Note: the PDK is modified. The flow below ran on IHP SG13G2 with a modified .lib file, in which the cells' delays, pin capacitances and power were randomly rescaled. The results are therefore not those of the original IHP SG13G2. The other PDK files (.lef, .gds, wire RC) are unchanged.

===== src/rtl/uart_rx_fifo_if.sv =====
// Pop-side bundle of the UART receive FIFO: head data, pop handshake, occupancy and sticky errors.
// Handshake: the head entry is popped on any clock where rvalid && rready; rdata is meaningful only while rvalid=1.
interface uart_rx_fifo_if #(
  parameter int FIFO_DEPTH = 16
);
  localparam int CW = $clog2(FIFO_DEPTH) + 1;

  logic [7:0]    rdata;
  logic          rvalid;
  logic          rready;
  logic          pending;
  logic [CW-1:0] count;
  logic          framing_err;
  logic          overrun;
  logic          err_clear;

  modport master (
    output rdata, rvalid, pending, count, framing_err, overrun,
    input  rready, err_clear
  );

  modport slave (
    input  rdata, rvalid, pending, count, framing_err, overrun,
    output rready, err_clear
  );
endinterface


===== src/rtl/uart_rx_fifo.sv =====
// UART 8N1 receiver feeding a first-word-fall-through byte FIFO.
// The FIFO raises sticky framing/overrun flags that the reader clears.
module uart_rx_fifo #(
  parameter int CLK_FREQ   = 27000000,
  parameter int BAUD       = 115200,
  parameter int FIFO_DEPTH = 16
) (
  input  logic           clk,
  input  logic           reset,
  input  logic           rx,
  output logic [1:0]     dbg_state,
  uart_rx_fifo_if.master bus
);
  localparam int CLKS_PER_BIT = CLK_FREQ / BAUD;
  localparam int CNT_W        = $clog2(CLKS_PER_BIT);
  localparam int PW           = $clog2(FIFO_DEPTH);
  localparam int CW           = PW + 1;

  localparam logic [CNT_W-1:0] BIT_LAST  = CNT_W'(CLKS_PER_BIT - 1);
  localparam logic [CNT_W-1:0] HALF_LAST = CNT_W'(CLKS_PER_BIT / 2 - 1);
  localparam logic [CW-1:0]    DEPTH_C   = CW'(FIFO_DEPTH);

  typedef enum logic [1:0] {
    S_IDLE  = 2'd0,
    S_START = 2'd1,
    S_DATA  = 2'd2,
    S_STOP  = 2'd3
  } state_t;

  state_t           state;
  logic [CNT_W-1:0] cnt;
  logic [2:0]       bit_idx;
  logic [7:0]       shift;
  logic             framing_err;

  logic             rx_meta;
  logic             rxs;

  logic [7:0]       mem [FIFO_DEPTH];
  logic [PW-1:0]    wr_ptr;
  logic [PW-1:0]    rd_ptr;
  logic [CW-1:0]    count;
  logic             overrun;

  logic             stop_hit;
  logic             push;
  logic             pop;
  logic             accept;
  logic             rvalid;

  // Both stages reset high so a reset never looks like a start edge by itself.
  always_ff @(posedge clk) begin
    if (reset) begin
      rx_meta <= 1'b1;
      rxs     <= 1'b1;
    end else begin
      rx_meta <= rx;
      rxs     <= rx_meta;
    end
  end

  assign stop_hit = (state == S_STOP) && (cnt == BIT_LAST);
  assign push     = stop_hit && rxs;
  assign rvalid   = (count != '0);
  assign pop      = rvalid && bus.rready;
  assign accept   = push && ((count < DEPTH_C) || pop);

  always_ff @(posedge clk) begin
    if (reset) begin
      state       <= S_IDLE;
      cnt         <= '0;
      bit_idx     <= '0;
      shift       <= '0;
      framing_err <= 1'b0;
    end else begin
      case (state)
        S_IDLE: begin
          if (!rxs) begin
            state <= S_START;
            cnt   <= '0;
          end
        end
        S_START: begin
          if (cnt == HALF_LAST) begin
            cnt <= '0;
            if (!rxs) begin
              state   <= S_DATA;
              bit_idx <= '0;
            end else begin
              state <= S_IDLE;
            end
          end else begin
            cnt <= cnt + 1'b1;
          end
        end
        S_DATA: begin
          if (cnt == BIT_LAST) begin
            cnt            <= '0;
            shift[bit_idx] <= rxs;
            bit_idx        <= bit_idx + 1'b1;
            if (bit_idx == 3'd7) state <= S_STOP;
          end else begin
            cnt <= cnt + 1'b1;
          end
        end
        S_STOP: begin
          if (cnt == BIT_LAST) begin
            cnt   <= '0;
            state <= S_IDLE;
          end else begin
            cnt <= cnt + 1'b1;
          end
        end
        default: state <= S_IDLE;
      endcase

      // A new error outranks a simultaneous clear.
      if (stop_hit && !rxs)   framing_err <= 1'b1;
      else if (bus.err_clear) framing_err <= 1'b0;
    end
  end

  // Storage carries no reset; only the pointers and count define what is valid.
  always_ff @(posedge clk) begin
    if (accept) mem[wr_ptr] <= shift;
  end

  always_ff @(posedge clk) begin
    if (reset) begin
      wr_ptr  <= '0;
      rd_ptr  <= '0;
      count   <= '0;
      overrun <= 1'b0;
    end else begin
      if (accept) wr_ptr <= wr_ptr + 1'b1;
      if (pop)    rd_ptr <= rd_ptr + 1'b1;
      case ({accept, pop})
        2'b10:   count <= count + 1'b1;
        2'b01:   count <= count - 1'b1;
        default: count <= count;
      endcase
      if (push && !accept)    overrun <= 1'b1;
      else if (bus.err_clear) overrun <= 1'b0;
    end
  end

  assign bus.rdata       = mem[rd_ptr];
  assign bus.rvalid      = rvalid;
  assign bus.pending     = rvalid;
  assign bus.count       = count;
  assign bus.framing_err = framing_err;
  assign bus.overrun     = overrun;
  assign dbg_state       = state;
endmodule


===== src/flat_wrapper.sv =====
// flat-port wrapper written by rule: the top's interface ports become plain ports
module uart_rx_fifo_flat 
#(
  parameter int CLK_FREQ   = 27000000,
  parameter int BAUD       = 115200,
  parameter int FIFO_DEPTH = 16
)
  (clk, reset, rx, dbg_state, bus_rdata, bus_rvalid, bus_pending, bus_count, bus_framing_err, bus_overrun, bus_rready, bus_err_clear);
  uart_rx_fifo_if #(.FIFO_DEPTH(FIFO_DEPTH)) bus_i ();
  input  logic clk;
  input  logic reset;
  input  logic rx;
  output logic [1:0] dbg_state;
  output wire logic [$bits(bus_i.rdata)-1:0] bus_rdata;
  output wire logic [$bits(bus_i.rvalid)-1:0] bus_rvalid;
  output wire logic [$bits(bus_i.pending)-1:0] bus_pending;
  output wire logic [$bits(bus_i.count)-1:0] bus_count;
  output wire logic [$bits(bus_i.framing_err)-1:0] bus_framing_err;
  output wire logic [$bits(bus_i.overrun)-1:0] bus_overrun;
  input wire logic [$bits(bus_i.rready)-1:0] bus_rready;
  input wire logic [$bits(bus_i.err_clear)-1:0] bus_err_clear;
  assign bus_rdata = bus_i.rdata;
  assign bus_rvalid = bus_i.rvalid;
  assign bus_pending = bus_i.pending;
  assign bus_count = bus_i.count;
  assign bus_framing_err = bus_i.framing_err;
  assign bus_overrun = bus_i.overrun;
  assign bus_i.rready = bus_rready;
  assign bus_i.err_clear = bus_err_clear;
  uart_rx_fifo #(.CLK_FREQ(CLK_FREQ), .BAUD(BAUD), .FIFO_DEPTH(FIFO_DEPTH)) u_core (.clk(clk), .reset(reset), .rx(rx), .dbg_state(dbg_state), .bus(bus_i));
endmodule

===== config.mk =====
export PLATFORM = ihp-sg13g2
export DESIGN_NAME = uart_rx_fifo_flat
export DESIGN_NICKNAME = d
export VERILOG_FILES = /design/src/rtl/uart_rx_fifo_if.sv /design/src/rtl/uart_rx_fifo.sv /design/src/flat_wrapper.sv
export SDC_FILE = /design/constraint.sdc
export NUM_CORES = 1
export LEC_CHECK = 0
export BUFFER_PORTS_ARGS = -buffer_cell sg13g2_buf_2
export CAP_MARGIN = 25
export CELL_PAD_IN_SITES_DETAIL_PLACEMENT = 0
export CELL_PAD_IN_SITES_GLOBAL_PLACEMENT = 1
export CORE_MARGIN = 20
export CORE_UTILIZATION = 48
export DETAILED_ROUTE_END_ITERATION = 7
export LIB_FILES = /design/modified/sg13g2_stdcell_typ_1p20V_25C.lib
export PLACE_DENSITY = 0.85
export SYNTH_ARGS = -nofsm -noshare
export SYNTH_HDL_FRONTEND = slang
export SYNTH_SLANG_ARGS = --single-unit

===== constraint.sdc =====
create_clock -name clk -period 1.6 [get_ports clk]
set_clock_uncertainty 0.2 [all_clocks]
set_input_delay 0.08 -clock clk [delete_from_list [all_inputs] [get_ports clk]]
set_output_delay 0.08 -clock clk [all_outputs]
set_load 0.05 [all_outputs]

===== ihp-sg13g2_excerpts/config.mk =====
# Some lines of ihp-sg13g2/config.mk
# The design's config.mk overrides what is set with ?=.
export DONT_USE_CELLS += \
sg13g2_lgcp_1 \
sg13g2_sighold \
sg13g2_slgcp_1 \
sg13g2_dfrbp_2
export IO_PLACER_V ?= Metal2
export IO_PLACER_H ?= Metal3
export CORE_MARGIN ?= 17.5
export PLACE_DENSITY ?= 0.65
export MIN_ROUTING_LAYER    ?= Metal2
export MAX_ROUTING_LAYER    ?= Metal5

===== ihp-sg13g2_excerpts/tech.lef =====
# Some lines of ihp-sg13g2/lef/sg13g2_tech.lef
LAYER Metal2
  TYPE ROUTING ;
  DIRECTION VERTICAL ;
  PITCH 0.48 ;
  WIDTH 0.20 ;
END Metal2
LAYER Metal3
  TYPE ROUTING ;
  DIRECTION HORIZONTAL ;
  PITCH 0.42 ;
  WIDTH 0.20 ;
END Metal3
LAYER Metal4
  TYPE ROUTING ;
  DIRECTION VERTICAL ;
  PITCH 0.48 ;
  WIDTH 0.20 ;
END Metal4
LAYER Metal5
  TYPE ROUTING ;
  DIRECTION HORIZONTAL ;
  PITCH 0.42 ;
  WIDTH 0.20 ;
END Metal5
# Some lines of ihp-sg13g2/lef/sg13g2_stdcell.lef
SITE CoreSite
  CLASS CORE ;
  SIZE 0.48 BY 3.78 ;
END CoreSite

===== ihp-sg13g2_excerpts/setRC.tcl =====
# Some lines of ihp-sg13g2/setRC.tcl
# kohm/um and pF/um, for estimates until the routed wires are extracted.
set_layer_rc -layer Metal2 -resistance 2.53519E-03 -capacitance 1.69121E-04
set_layer_rc -layer Metal3 -resistance 1.54329E-03 -capacitance 1.82832E-04
set_layer_rc -layer Metal4 -resistance 6.31424E-04 -capacitance 1.66454E-04
set_layer_rc -layer Metal5 -resistance 6.84051E-04 -capacitance 8.57431E-05
set_wire_rc -signal -resistance 2.07259E-03 -capacitance 1.73072E-04
set_wire_rc -clock -resistance 2.48603E-03 -capacitance 1.44812E-04

===== ihp-sg13g2_excerpts/modified/cells.lib =====
/* modified .lib (not the original values) */
/* Excerpt of the modified library that the flow read. It holds, for a selection of cell families,
   the type with the most total area after synthesis. Some cells of the worst setup path after
   layout are included. Delay tables are given for some arcs of that path, cut to the rows and
   columns near its slews and loads. Of an arc's conditions, only those that set its delay on the
   path are kept. The other tables are samples, cut to their first index points. Other cells,
   attributes and tables are omitted. */
/* /design/modified/sg13g2_stdcell_typ_1p20V_25C.lib (modified) */
library (sg13g2_stdcell_typ_1p20V_25C) {
  delay_model : table_lookup;
  capacitive_load_unit (1,pf);
  leakage_power_unit : "1pW";
  time_unit : "1ns";
  voltage_unit : "1V";
  nom_voltage : 1.2;
  power_lut_template (POWER_7x7ds1) {
    variable_1 : input_transition_time;
    variable_2 : total_output_net_capacitance;
  }
  lu_table_template (TIMING_DELAY_7x7ds1) {
    variable_1 : input_net_transition;
    variable_2 : total_output_net_capacitance;
  }
  power_lut_template (passive_POWER_7x1ds1) {
    variable_1 : input_transition_time;
  }
  cell (sg13g2_a21oi_1) {
    area : 9.072;
    cell_leakage_power : 133.938;
    pin (Y) {
      direction : "output";
      function : "!((A1*A2)+B1)";
      timing () {
        related_pin : "A1";
        timing_sense : negative_unate;
        timing_type : combinational;
        cell_rise (TIMING_DELAY_7x7ds1) {
          index_1 ("0.0186, 0.0966, 0.174");
          index_2 ("0.001, 0.0234, 0.039");
          values ( \
            "0.0619215, 0.235888, 0.354732", \
            "0.0958951, 0.278734, 0.398137", \
            "0.114492, 0.314757, 0.435679" \
          );
        }
      }
    }
    pin (A1) {
      direction : "input";
      capacitance : 0.00283308;
      rise_capacitance : 0.00280676;
      fall_capacitance : 0.0028594;
    }
    pin (A2) {
      direction : "input";
      capacitance : 0.00286652;
      rise_capacitance : 0.00291007;
      fall_capacitance : 0.00282297;
    }
    pin (B1) {
      direction : "input";
      capacitance : 0.00270559;
      rise_capacitance : 0.00277187;
      fall_capacitance : 0.00263932;
    }
  }
  cell (sg13g2_and2_1) {
    area : 9.072;
    cell_leakage_power : 176.141;
    pin (X) {
      direction : "output";
      function : "(A*B)";
      timing () {
        related_pin : "A";
        timing_sense : positive_unate;
        timing_type : combinational;
        cell_rise (TIMING_DELAY_7x7ds1) {
          index_1 ("0.0186, 0.0966, 0.174");
          index_2 ("0.001, 0.0234, 0.039");
          values ( \
            "0.0808829, 0.1648, 0.218118", \
            "0.120154, 0.205259, 0.258484", \
            "0.145925, 0.232038, 0.285539" \
          );
        }
      }
    }
    pin (A) {
      direction : "input";
      capacitance : 0.00249171;
      rise_capacitance : 0.00249348;
      fall_capacitance : 0.00248993;
    }
    pin (B) {
      direction : "input";
      capacitance : 0.0024854;
      rise_capacitance : 0.00253771;
      fall_capacitance : 0.00243309;
    }
  }
  cell (sg13g2_buf_1) {
    area : 7.2576;
    cell_leakage_power : 161.063;
    pin (X) {
      direction : "output";
      function : "A";
      internal_power () {
        related_pin : "A";
        rise_power (POWER_7x7ds1) {
          index_1 ("0.0186, 0.0966");
          index_2 ("0.001, 0.0234");
          values ( \
            "0.00445725, 0.00477705", \
            "0.00424558, 0.00450771" \
          );
        }
      }
    }
    pin (A) {
      direction : "input";
      capacitance : 0.00262553;
      rise_capacitance : 0.00265957;
      fall_capacitance : 0.0025915;
    }
  }
  cell (sg13g2_buf_8) {
    area : 23.5872;
    pin (X) {
      direction : "output";
      function : "A";
      timing () {
        related_pin : "A";
        timing_sense : positive_unate;
        timing_type : combinational;
        cell_rise (TIMING_DELAY_7x7ds1) {
          index_1 ("0.174, 0.3294");
          index_2 ("0.001, 0.1872");
          values ( \
            "0.160855, 0.264188", \
            "0.209228, 0.31863" \
          );
        }
        cell_fall (TIMING_DELAY_7x7ds1) {
          index_1 ("0.0186, 0.0966, 0.174");
          index_2 ("0.001, 0.1872");
          values ( \
            "0.0857355, 0.174874", \
            "0.136269, 0.227053", \
            "0.169914, 0.263641" \
          );
        }
      }
    }
    pin (A) {
      direction : "input";
      capacitance : 0.0099363;
      rise_capacitance : 0.0101023;
      fall_capacitance : 0.00977036;
    }
  }
  cell (sg13g2_dfrbpq_1) {
    area : 48.9888;
    cell_leakage_power : 837.246;
    pin (Q) {
      direction : "output";
      function : "IQ";
    }
    pin (CLK) {
      direction : "input";
      capacitance : 0.00318513;
      rise_capacitance : 0.00341475;
      fall_capacitance : 0.00291724;
      internal_power () {
        rise_power (passive_POWER_7x1ds1) {
          index_1 ("0.0186, 0.0966");
          values ( \
            "0.00718042, 0.00692933" \
          );
        }
      }
    }
    pin (D) {
      direction : "input";
      capacitance : 0.00163256;
      rise_capacitance : 0.00162096;
      fall_capacitance : 0.00164418;
    }
    pin (RESET_B) {
      direction : "input";
      capacitance : 0.00584966;
      rise_capacitance : 0.00586108;
      fall_capacitance : 0.00584014;
    }
    ff (IQ,IQN) {
      clear : "RESET_B'";
      clocked_on : "CLK";
      next_state : "D";
    }
  }
  cell (sg13g2_dfrbpq_2) {
    area : 50.8032;
    pin (Q) {
      direction : "output";
      function : "IQ";
      timing () {
        related_pin : "CLK";
        timing_sense : non_unate;
        timing_type : rising_edge;
        cell_rise (TIMING_DELAY_7x7ds1) {
          index_1 ("0.0186, 0.0966, 0.174");
          index_2 ("0.078, 0.1296, 0.216");
          values ( \
            "0.243211, 0.304794, 0.407751", \
            "0.275467, 0.337131, 0.440087", \
            "0.297509, 0.359059, 0.462027" \
          );
        }
      }
    }
    pin (CLK) {
      direction : "input";
      capacitance : 0.00319592;
      rise_capacitance : 0.00342593;
      fall_capacitance : 0.00292757;
    }
    pin (D) {
      direction : "input";
      capacitance : 0.00163677;
      rise_capacitance : 0.00162533;
      fall_capacitance : 0.00164823;
    }
    pin (RESET_B) {
      direction : "input";
      capacitance : 0.00590033;
      rise_capacitance : 0.00591224;
      fall_capacitance : 0.0058904;
    }
    ff (IQ,IQN) {
      clear : "RESET_B'";
      clocked_on : "CLK";
      next_state : "D";
    }
  }
  cell (sg13g2_inv_1) {
    area : 5.4432;
    cell_leakage_power : 55.4428;
    pin (Y) {
      direction : "output";
      function : "!(A)";
      timing () {
        related_pin : "A";
        timing_sense : negative_unate;
        timing_type : combinational;
        cell_rise (TIMING_DELAY_7x7ds1) {
          index_1 ("0.0186, 0.0966");
          index_2 ("0.001, 0.0234, 0.039");
          values ( \
            "0.0265285, 0.109517, 0.165297", \
            "0.0513851, 0.164319, 0.222321" \
          );
        }
      }
    }
    pin (A) {
      direction : "input";
      capacitance : 0.0030395;
      rise_capacitance : 0.00309435;
      fall_capacitance : 0.00298465;
    }
  }
  cell (sg13g2_mux2_1) {
    area : 18.144;
    cell_leakage_power : 320.241;
    pin (X) {
      direction : "output";
      function : "(!S*A0)+(S*A1)";
      internal_power () {
        related_pin : "S";
        rise_power (POWER_7x7ds1) {
          index_1 ("0.0186, 0.0966, 0.174");
          index_2 ("0.001, 0.0234, 0.039");
          values ( \
            "0.00599067, 0.00624186, 0.00626001", \
            "0.00593038, 0.00616884, 0.00620739", \
            "0.00590979, 0.00610152, 0.00614218" \
          );
        }
      }
    }
    pin (A0) {
      direction : "input";
      capacitance : 0.00261372;
      rise_capacitance : 0.00265363;
      fall_capacitance : 0.0025738;
    }
    pin (A1) {
      direction : "input";
      capacitance : 0.00271153;
      rise_capacitance : 0.00275129;
      fall_capacitance : 0.00267178;
    }
    pin (S) {
      direction : "input";
      capacitance : 0.00474729;
      rise_capacitance : 0.00479079;
      fall_capacitance : 0.00470379;
    }
  }
  cell (sg13g2_mux4_1) {
    area : 38.1024;
    pin (X) {
      direction : "output";
      function : "(A0*(!S0*!S1))+(A1*(S0*!S1))+(A2*(!S0*S1))+(A3*(S0*S1))";
      timing () {
        related_pin : "A0";
        timing_sense : positive_unate;
        timing_type : combinational;
        cell_fall (TIMING_DELAY_7x7ds1) {
          index_1 ("0.0186, 0.0966, 0.174");
          index_2 ("0.001, 0.0234");
          values ( \
            "0.136091, 0.203317", \
            "0.163198, 0.230752", \
            "0.184324, 0.252379" \
          );
        }
      }
      timing () {
        related_pin : "S0";
        timing_sense : negative_unate;
        timing_type : combinational;
        when : "(A2 * !A3 * S1)";
        cell_fall (TIMING_DELAY_7x7ds1) {
          index_1 ("0.0186, 0.0966");
          index_2 ("0.001, 0.0234, 0.039");
          values ( \
            "0.16561, 0.234412, 0.268604", \
            "0.199264, 0.267946, 0.30223" \
          );
        }
      }
    }
    pin (A0) {
      direction : "input";
      capacitance : 0.00261546;
      rise_capacitance : 0.00265633;
      fall_capacitance : 0.00257458;
    }
    pin (A1) {
      direction : "input";
      capacitance : 0.00259416;
      rise_capacitance : 0.00263252;
      fall_capacitance : 0.0025558;
    }
    pin (A2) {
      direction : "input";
      capacitance : 0.00261419;
      rise_capacitance : 0.00265343;
      fall_capacitance : 0.00257494;
    }
    pin (A3) {
      direction : "input";
      capacitance : 0.00267224;
      rise_capacitance : 0.00271039;
      fall_capacitance : 0.00263409;
    }
    pin (S0) {
      direction : "input";
      capacitance : 0.00775385;
      rise_capacitance : 0.00924082;
      fall_capacitance : 0.00626689;
    }
    pin (S1) {
      direction : "input";
      capacitance : 0.00471697;
      rise_capacitance : 0.0047689;
      fall_capacitance : 0.00466503;
    }
  }
  cell (sg13g2_nand3_1) {
    area : 9.072;
    cell_leakage_power : 133.393;
    pin (Y) {
      direction : "output";
      function : "!(A*B*C)";
      timing () {
        related_pin : "A";
        timing_sense : negative_unate;
        timing_type : combinational;
        cell_rise (TIMING_DELAY_7x7ds1) {
          index_1 ("0.0186, 0.0966, 0.174");
          index_2 ("0.001, 0.0234, 0.039");
          values ( \
            "0.0276681, 0.0965382, 0.143236", \
            "0.0532377, 0.142957, 0.191157", \
            "0.0659259, 0.179845, 0.233599" \
          );
        }
      }
    }
    pin (A) {
      direction : "input";
      capacitance : 0.00296616;
      rise_capacitance : 0.00300321;
      fall_capacitance : 0.00292911;
    }
    pin (B) {
      direction : "input";
      capacitance : 0.00309977;
      rise_capacitance : 0.00320836;
      fall_capacitance : 0.00299119;
    }
    pin (C) {
      direction : "input";
      capacitance : 0.00306855;
      rise_capacitance : 0.00319326;
      fall_capacitance : 0.00294383;
    }
  }
  cell (sg13g2_nor2_1) {
    area : 7.2576;
    cell_leakage_power : 113.605;
    pin (Y) {
      direction : "output";
      function : "!(A+B)";
      timing () {
        related_pin : "A";
        timing_sense : negative_unate;
        timing_type : combinational;
        cell_rise (TIMING_DELAY_7x7ds1) {
          index_1 ("0.0186, 0.0966");
          index_2 ("0.001, 0.0234, 0.039");
          values ( \
            "0.0532738, 0.219605, 0.333624", \
            "0.0833255, 0.259131, 0.373534" \
          );
        }
      }
    }
    pin (A) {
      direction : "input";
      capacitance : 0.00395288;
      rise_capacitance : 0.00391583;
      fall_capacitance : 0.00398993;
    }
    pin (B) {
      direction : "input";
      capacitance : 0.00379478;
      rise_capacitance : 0.0038906;
      fall_capacitance : 0.00369894;
    }
  }
  cell (sg13g2_o21ai_1) {
    area : 9.072;
    cell_leakage_power : 214.022;
    pin (Y) {
      direction : "output";
      function : "!((A1+A2)*B1)";
      timing () {
        related_pin : "A1";
        timing_sense : negative_unate;
        timing_type : combinational;
        cell_rise (TIMING_DELAY_7x7ds1) {
          index_1 ("0.0186, 0.0966");
          index_2 ("0.001, 0.0234");
          values ( \
            "0.0494627, 0.165484", \
            "0.0705577, 0.189464" \
          );
        }
      }
    }
    pin (A1) {
      direction : "input";
      capacitance : 0.00313554;
      rise_capacitance : 0.00322169;
      fall_capacitance : 0.0030494;
    }
    pin (A2) {
      direction : "input";
      capacitance : 0.00310676;
      rise_capacitance : 0.00328061;
      fall_capacitance : 0.0029329;
    }
    pin (B1) {
      direction : "input";
      capacitance : 0.00298496;
      rise_capacitance : 0.00306865;
      fall_capacitance : 0.00290127;
    }
  }
  cell (sg13g2_or2_1) {
    area : 9.072;
    cell_leakage_power : 103.406;
    pin (X) {
      direction : "output";
      function : "(A+B)";
      timing () {
        related_pin : "A";
        timing_sense : positive_unate;
        timing_type : combinational;
        cell_rise (TIMING_DELAY_7x7ds1) {
          index_1 ("0.0186, 0.0966, 0.174");
          index_2 ("0.001, 0.0234, 0.039");
          values ( \
            "0.0512937, 0.11133, 0.150854", \
            "0.0851127, 0.145625, 0.185198", \
            "0.106922, 0.168226, 0.207761" \
          );
        }
      }
    }
    pin (A) {
      direction : "input";
      capacitance : 0.00249344;
      rise_capacitance : 0.00248389;
      fall_capacitance : 0.00250297;
    }
    pin (B) {
      direction : "input";
      capacitance : 0.00232009;
      rise_capacitance : 0.00237245;
      fall_capacitance : 0.00226772;
    }
  }
  cell (sg13g2_tiehi) {
    area : 7.2576;
    cell_leakage_power : 80.7119;
    pin (L_HI) {
      direction : "output";
      function : "1";
    }
  }
  cell (sg13g2_xor2_1) {
    area : 14.5152;
    cell_leakage_power : 312.341;
    pin (X) {
      direction : "output";
      function : "(A^B)";
      timing () {
        related_pin : "A";
        timing_sense : non_unate;
        timing_type : combinational;
        cell_rise (TIMING_DELAY_7x7ds1) {
          index_1 ("0.0186, 0.0966, 0.174");
          index_2 ("0.001, 0.0234, 0.039");
          values ( \
            "0.0546154, 0.17732, 0.261361", \
            "0.0812258, 0.208103, 0.292417", \
            "0.0975105, 0.234016, 0.319036" \
          );
        }
      }
    }
    pin (A) {
      direction : "input";
      capacitance : 0.00700923;
      rise_capacitance : 0.00709265;
      fall_capacitance : 0.00692579;
    }
    pin (B) {
      direction : "input";
      capacitance : 0.00626544;
      rise_capacitance : 0.00636446;
      fall_capacitance : 0.00616643;
    }
  }
}

# results with the modified .lib
== After elaboration in Yosys (flattened, before gate mapping) ==
Memory sizes are Yosys's and may differ from the RTL's. A register that Yosys moved wholly into a read port is not among the register bits.
Cells that the tools add are included.

* $lt $le $gt $ge: 3
* Equality and inequality tests: 14
* Reduce and logical (&&, ||, !) cells: 20
* Add/sub/neg operators: 6
* Multiplexer cells: 26

{| class="wikitable"
|+ Operators with widths
! operator !! count
|-
| 8-bit two-way mux || 3
|-
| 8-bit case mux with 3 select lines || 1
|-
| 2-bit two-way mux || 6
|-
| 5-bit case mux with 2 select lines || 1
|-
| 3-bit two-way mux || 3
|-
| 4-bit by 1-bit adder with 4-bit output, second input constant || 2
|-
| 8-bit by 1-bit adder with 8-bit output, second input constant || 1
|-
| 8-bit bitwise mux || 1
|-
| 8-bit by 7-bit equality test with 1-bit output, second input constant || 1
|-
| 8-bit equality test, second input constant || 1
|-
| 4-bit two-way mux || 2
|-
| 2-bit case mux with 4 select lines || 1
|-
| 2-bit nonzero test || 4
|-
| 1-bit logical AND || 7
|-
| 2-bit equality test, second input constant || 3
|-
| 1-bit two-way mux || 6
|-
| 2-bit by 1-bit inequality test with 1-bit output, second input constant || 3
|-
| 2-bit inequality test, second input constant || 3
|-
| 3-bit case mux with 2 select lines || 1
|-
| 5-bit by 1-bit adder with 5-bit output, second input constant || 1
|-
| 5-bit less-than comparator, second input constant || 1
|-
| 5-bit AND reduction || 1
|-
| 5-bit nonzero test || 1
|-
| 5-bit by 1-bit subtractor with 5-bit output, second input constant || 1
|-
| other kinds (12) || 14
|}

* Memories kept: 1
* Flip-flop bits (word level): 38
* Output and inout port bits: 19
* RAM bits: 128

{| class="wikitable"
|+ Memories
! name !! words !! bits a word !! read ports !! clocked after memory_dff !! write ports !! RTL line !! source
|-
| u_core.mem || 16 || 8 || 1 || 1 || 1 || uart_rx_fifo.sv:39 || <nowiki>logic [7:0] mem [FIFO_DEPTH];</nowiki>
|}

== Longest topological paths before layout ==
* Word-level depth: 7
* Gate-level depth with buffers: 9
* Gate-level depth less buffers: 5

== Worst setup path after synthesis ==
No wires, ideal clock.

* Kind: register to register
* From: register u_core.state[1], in the netlist u_core.dbg_state[1]
* To: memory u_core.mem[10][0]
* Clock period less this slack: 1,939 ps
* Path buffers: 4
* Slack: -339 ps
* Cell stages (with the launch flop): 10
* Data arrival time: 1,639 ps
* Cell sequence: dfrbpq_1 buf_4 inv_2 nor4_2 and2_1 buf_8 buf_8 nand3_1 buf_4 mux2_1

* Cells in the longest elaborated chain, start to end: 6

{| class="wikitable"
|+ RTL lines
! what !! RTL line !! source
|-
| start: declaration || uart_rx_fifo.sv:30 || <nowiki>state_t state;</nowiki>
|-
| start signal: assignment || uart_rx_fifo.sv:70 || <nowiki>state <= S_IDLE;</nowiki>
|-
| start signal: assignment || uart_rx_fifo.sv:79 || <nowiki>state <= S_START;</nowiki>
|-
| start signal: assignment || uart_rx_fifo.sv:87 || <nowiki>state <= S_DATA;</nowiki>
|-
| 2-bit equality test || uart_rx_fifo.sv:62 || <nowiki>assign stop_hit = (state == S_STOP) && (cnt == BIT_LAST);</nowiki>
|-
| 1-bit logical AND || uart_rx_fifo.sv:62 ||
|-
| 1-bit logical AND || uart_rx_fifo.sv:63 || <nowiki>assign push = stop_hit && rxs;</nowiki>
|-
| 1-bit logical AND || uart_rx_fifo.sv:66 || <nowiki>assign accept = push && ((count < DEPTH_C) || pop);</nowiki>
|-
| 1-bit two-way mux || uart_rx_fifo.sv:125 || <nowiki>if (accept) mem[wr_ptr] <= shift;</nowiki>
|-
| 1-bit two-way mux (not written as such) || uart_rx_fifo.sv:125 ||
|-
| end: declaration || uart_rx_fifo.sv:39 ||
|}

Every way passes these cells.

== The excerpt's cells in the synthesized netlist ==
{| class="wikitable"
|+ Instances and area
! library cell !! count !! total area (um2)
|-
| dfrbpq_1 || 170 || 8,328.1
|-
| mux2_1 || 137 || 2,485.7
|-
| mux4_1 || 40 || 1,524.1
|-
| buf_1 || 42 || 304.8
|-
| nor2_1 || 30 || 217.7
|-
| nand3_1 || 21 || 190.5
|-
| a21oi_1 || 16 || 145.2
|-
| xor2_1 || 9 || 130.6
|-
| and2_1 || 7 || 63.5
|-
| o21ai_1 || 7 || 63.5
|-
| inv_1 || 10 || 54.4
|-
| buf_8 || 2 || 47.2
|-
| or2_1 || 4 || 36.3
|-
| tiehi || 1 || 7.3
|-
| types not in the excerpt (19) || 116 || 1,201.1
|-
| total || 612 || 14,800.0
|}

== Cell delays on the worst setup path of the routed design ==
With extracted wires. A load is pins plus wire; the timer also models wire resistance, so a delay can differ from the table's value at that load.

* Kind: register to output
* Launch clock arrival: 0.5607 ns

{| class="wikitable"
|+ Arc by arc
! library cell !! pins !! edges !! wire delay to the input (ns) !! input transition (ns) !! fanout !! load capacitance (pF) !! cell delay (ns) !! output arrival (ns)
|-
| dfrbpq_2 || CLK->Q || rise->rise || 0.0000 || 0.0385 || 6 || 0.1208 || 0.2991 || 0.8598
|-
| buf_8 || A->X || rise->rise || 0.0049 || 0.2141 || 2 || 0.0221 || 0.1852 || 1.0499
|-
| mux4_1 || S0->X || rise->fall || 0.0002 || 0.0454 || 1 || 0.0156 || 0.2218 || 1.2719
|-
| mux4_1 || A0->X || fall->fall || 0.0003 || 0.0660 || 1 || 0.0146 || 0.1933 || 1.4655
|-
| buf_8 || A->X || fall->fall || 0.0002 || 0.0688 || 1 || 0.0532 || 0.1429 || 1.6087
|}

* Data arrival time: 1.6099 ns
* Data required time: 1.3200 ns
* Slack: -0.2899 ns

# results with the modified .lib
==> results.md <==
* Residual DRC at 0
* N_diodes at 0
* Most common cell in the netlist: dfrbpq_1
* Leak Pwr at around 1200 nW
* Synth top area cells: dfrbpq_1, mux2_1, mux4_1
* CTS buffer count at 49
* Pwr dens at between 400 and 500 nW/µm²
* I/O Buffers at 23
* Worst-margin pin slew at around 0.41 ns
* Post-DP Area at around 17000 µm²
* FF+latch count, synth at 170
* Max-slew violation count at 0
* Post-Syn Instances at 612
* DRT antenna net count at 0
* Synthesis warning total at 1
* Initial core utilization at between 40% and 50%
* Iter 0 DRT Violations at about 250
* Sequential area share after synthesis at approximately 56%
* Row count at between 40 and 50
* Slowest stage delay, CP at roughly 0.30 ns
* Cell Area, Synth at 14800 µm²
* Slowest CP cell: dfrbpq_2
* Avg Inst Size Synth at between 20 and 25 µm²
* Outcome: complete, but fails checks
* Hold Slack at between 0.05 and 0.06 ns
* Critical-path cell list: buf_8 > mux4_1 > mux4_1 > buf_8
* Violated checks: fanout limit, setup timing
* RSZ-0062 raised after global routing: true
* Vias per cell at ~5.8
* Max cap viols at 0
* Fin nets at 916
* DIE HEIGHT at ~220 µm
* Core Region at 29800 µm²
* Total congestion overflow at 0
* Fin crit share at 118%
* # fillers at approximately 1400
* CP required at about 1.3 ns
* Placed wire-length estimate at approximately 18000 µm
* Chip width at approximately 220 µm
* Slew margin rel. at between 80% and 90%
* Final Instance Count excl. Fillers at 919
* Vias in the first global route at ~5700
* Post-route minimum period at between 1.5 and 2 ns
* First-pass GRT wire length at a little under 40000 µm
* Crit-path max FO at 6
* GPL Wtd Cong at a little over 0.5
* Crit end category: output pin
* Path type of the worst setup path: flip-flop to output pin
* Synth area leader: dfrbpq_1
* Finished Cell Area at ~19000 µm²
* # H-tree levels at 5
* Commonest cells post-synth: dfrbpq_1, mux2_1, buf_1
* Tot GR Track Use at under 10%
* Achievable frequency at between 500 and 600 MHz
* Peak supply drop at ~0.0079 V
* Tapcells at 0
* Final setup fails at between 150 and 200
* Clock sink count at 170
* Critical Path AT at 1.61 ns
* Final setup margin at -0.290 ns
* Placed cell count at 836
* Worst hold path type: flip-flop to flip-flop
* Share of the synthesized area in the top cell type at between 50% and 60%
* Final wirelength at ~26000 µm
* Initial DRT Pass Iterations at 4
* Layout cell share with drive strength beyond 1 at 19.6%
* Ys flop type: dfrbpq_1
* # IOs at 24
* Worst setup SP type: flip-flop
* DIE AREA at approximately 46000 µm²
* CTS tree: done
* Area grow syn2layout at 28.7%
* Yosys cell types at 33
* Pins over their fanout limit at 1
* Pin count of the biggest net entering global routing at 17
* Initial antenna violation count at 0
* Avg WL per Cell at around 28 µm
* CTS clk-pin slew, worst paths at approximately 0.040 ns
* Multi-input gate area at roughly 6000 µm²
* Final hold violation count at 0
* Worst-skew pair later-pin latency at 0.57 ns
* Vias at 5355
* Finished Core Util at approximately 64%
* Largest delay contributor family on the critical path: multiplexers
* Critical path buffers and inverters at 2
* Pwr Total at 0.00856 W
* CTS Buffer Depth at 3
* FF+latch area at about 8300 µm²
* Clock root cell: buf_8
area by class of cell:
cell class | instances | area share, %
sequential | 170 | 43.8
timing repair buffer | 143 | 9.52
clock buffer | 49 | 7.90
inverter | 11 | 0.333
clock inverter | 10 | 0.286
tie | 170 | 6.48
multi-input combinational | 366 | 31.7
layer usage:
layer	vias to the layer above	GRT usage (%)	wire length, µm
Metal3	84	11.3	10600
Metal1	2826	-	-
Metal4	0	0.192	535
Metal2	2445	19.4	14500
Metal5	-	0	0
cell usage in the layout, fill, tap and decap left out, types with 2 or more instances in the layout:
master / count
nor3_2: 5
a21oi_2: 10
nand4_1: 3
and2_1: 6
dlygate4sd3_1: 6
nand2b_1: 10
tiehi: 170
dfrbpq_1: 163
inv_2: 2
mux4_1: 40
a221oi_1: 2
nand3_1: 21
nand2_1: 17
or2_1: 4
xor2_1: 9
mux2_1: 137
nor2_2: 6
nor2b_1: 12
buf_4: 18
buf_8: 58
a21o_1: 4
buf_2: 38
nand2_2: 7
buf_1: 53
buf_16: 19
nor4_2: 8
nor3_1: 5
dfrbpq_2: 7
nand3b_1: 3
nor2_1: 24
or4_1: 2
nor4_1: 5
o21ai_1: 7
a21oi_1: 6
xnor2_1: 7
inv_1: 19
worst paths after layout:
path,startpoint,endpoint,slack [ns],cells after the start
worst max-delay path,flip-flop,bus_rdata[1],-0.29,4
worst min-delay path,u_core.rx_meta$_SDFF_PP1_,u_core.rxs$_SDFF_PP1_,0.06,1
worst max register to register,u_core.cnt[1]$_SDFFE_PP0P_,u_core.mem[7][2]$_DFFE_PP_,-0.26,7
worst min register to register,u_core.rx_meta$_SDFF_PP1_,u_core.rxs$_SDFF_PP1_,0.06,1
power by group:
group	internal, W	switching, W	total (W)
clock	0.00235	0.00153	0.00388
combinational	0.000329	0.000490	0.000819
sequential	0.00378	0.0000735	0.00385
kinds of logic (layout without fill, tap and decap cells):
family,after synthesis,in the layout,synth area share [%]
multiplexers,177,177,27.1
flip-flops,170,170,56.3
AND/OR/NAND/NOR,143,143,8.64
buffers and inverters,75,213,4.35
AO/OA/AOI/OAI,30,30,2.02
XOR/XNOR,16,16,1.57
other,1,170,0.0490
per-stage QoR:
step           setup WS [ns]  setup TNS (ns)
2_1_floorplan         -0.165          -12.97
3_3_place_gp          -0.234          -21.60
3_5_place_dp          -0.260          -25.81
4_1_cts               -0.341          -22.23
5_1_grt               -0.383          -42.19
6_report              -0.290          -28.15
what timing repair did:
action	in CTS	in global routing
setup buffers	13	12
hold endpoints to repair	35	0
setup endpoints to repair	161	169
hold buffers	6	0
gates cloned	0	0
resized for setup	59	49
pin swaps	18	23
registers in the layout, indices dropped and copies added (netlist names), named ones only:
register	flops
u_core.bus.count	5
u_core.rd_ptr	4
u_core.bus.framing_err	1
u_core.cnt	8
u_core.bit_idx	3
u_core.bus.overrun	1
u_core.wr_ptr	4
u_core.dbg_state	2
u_core.mem	128
u_core.rx_meta	1
u_core.shift	8
u_core.rxs	1
Power figures use the tool's default switching activity.
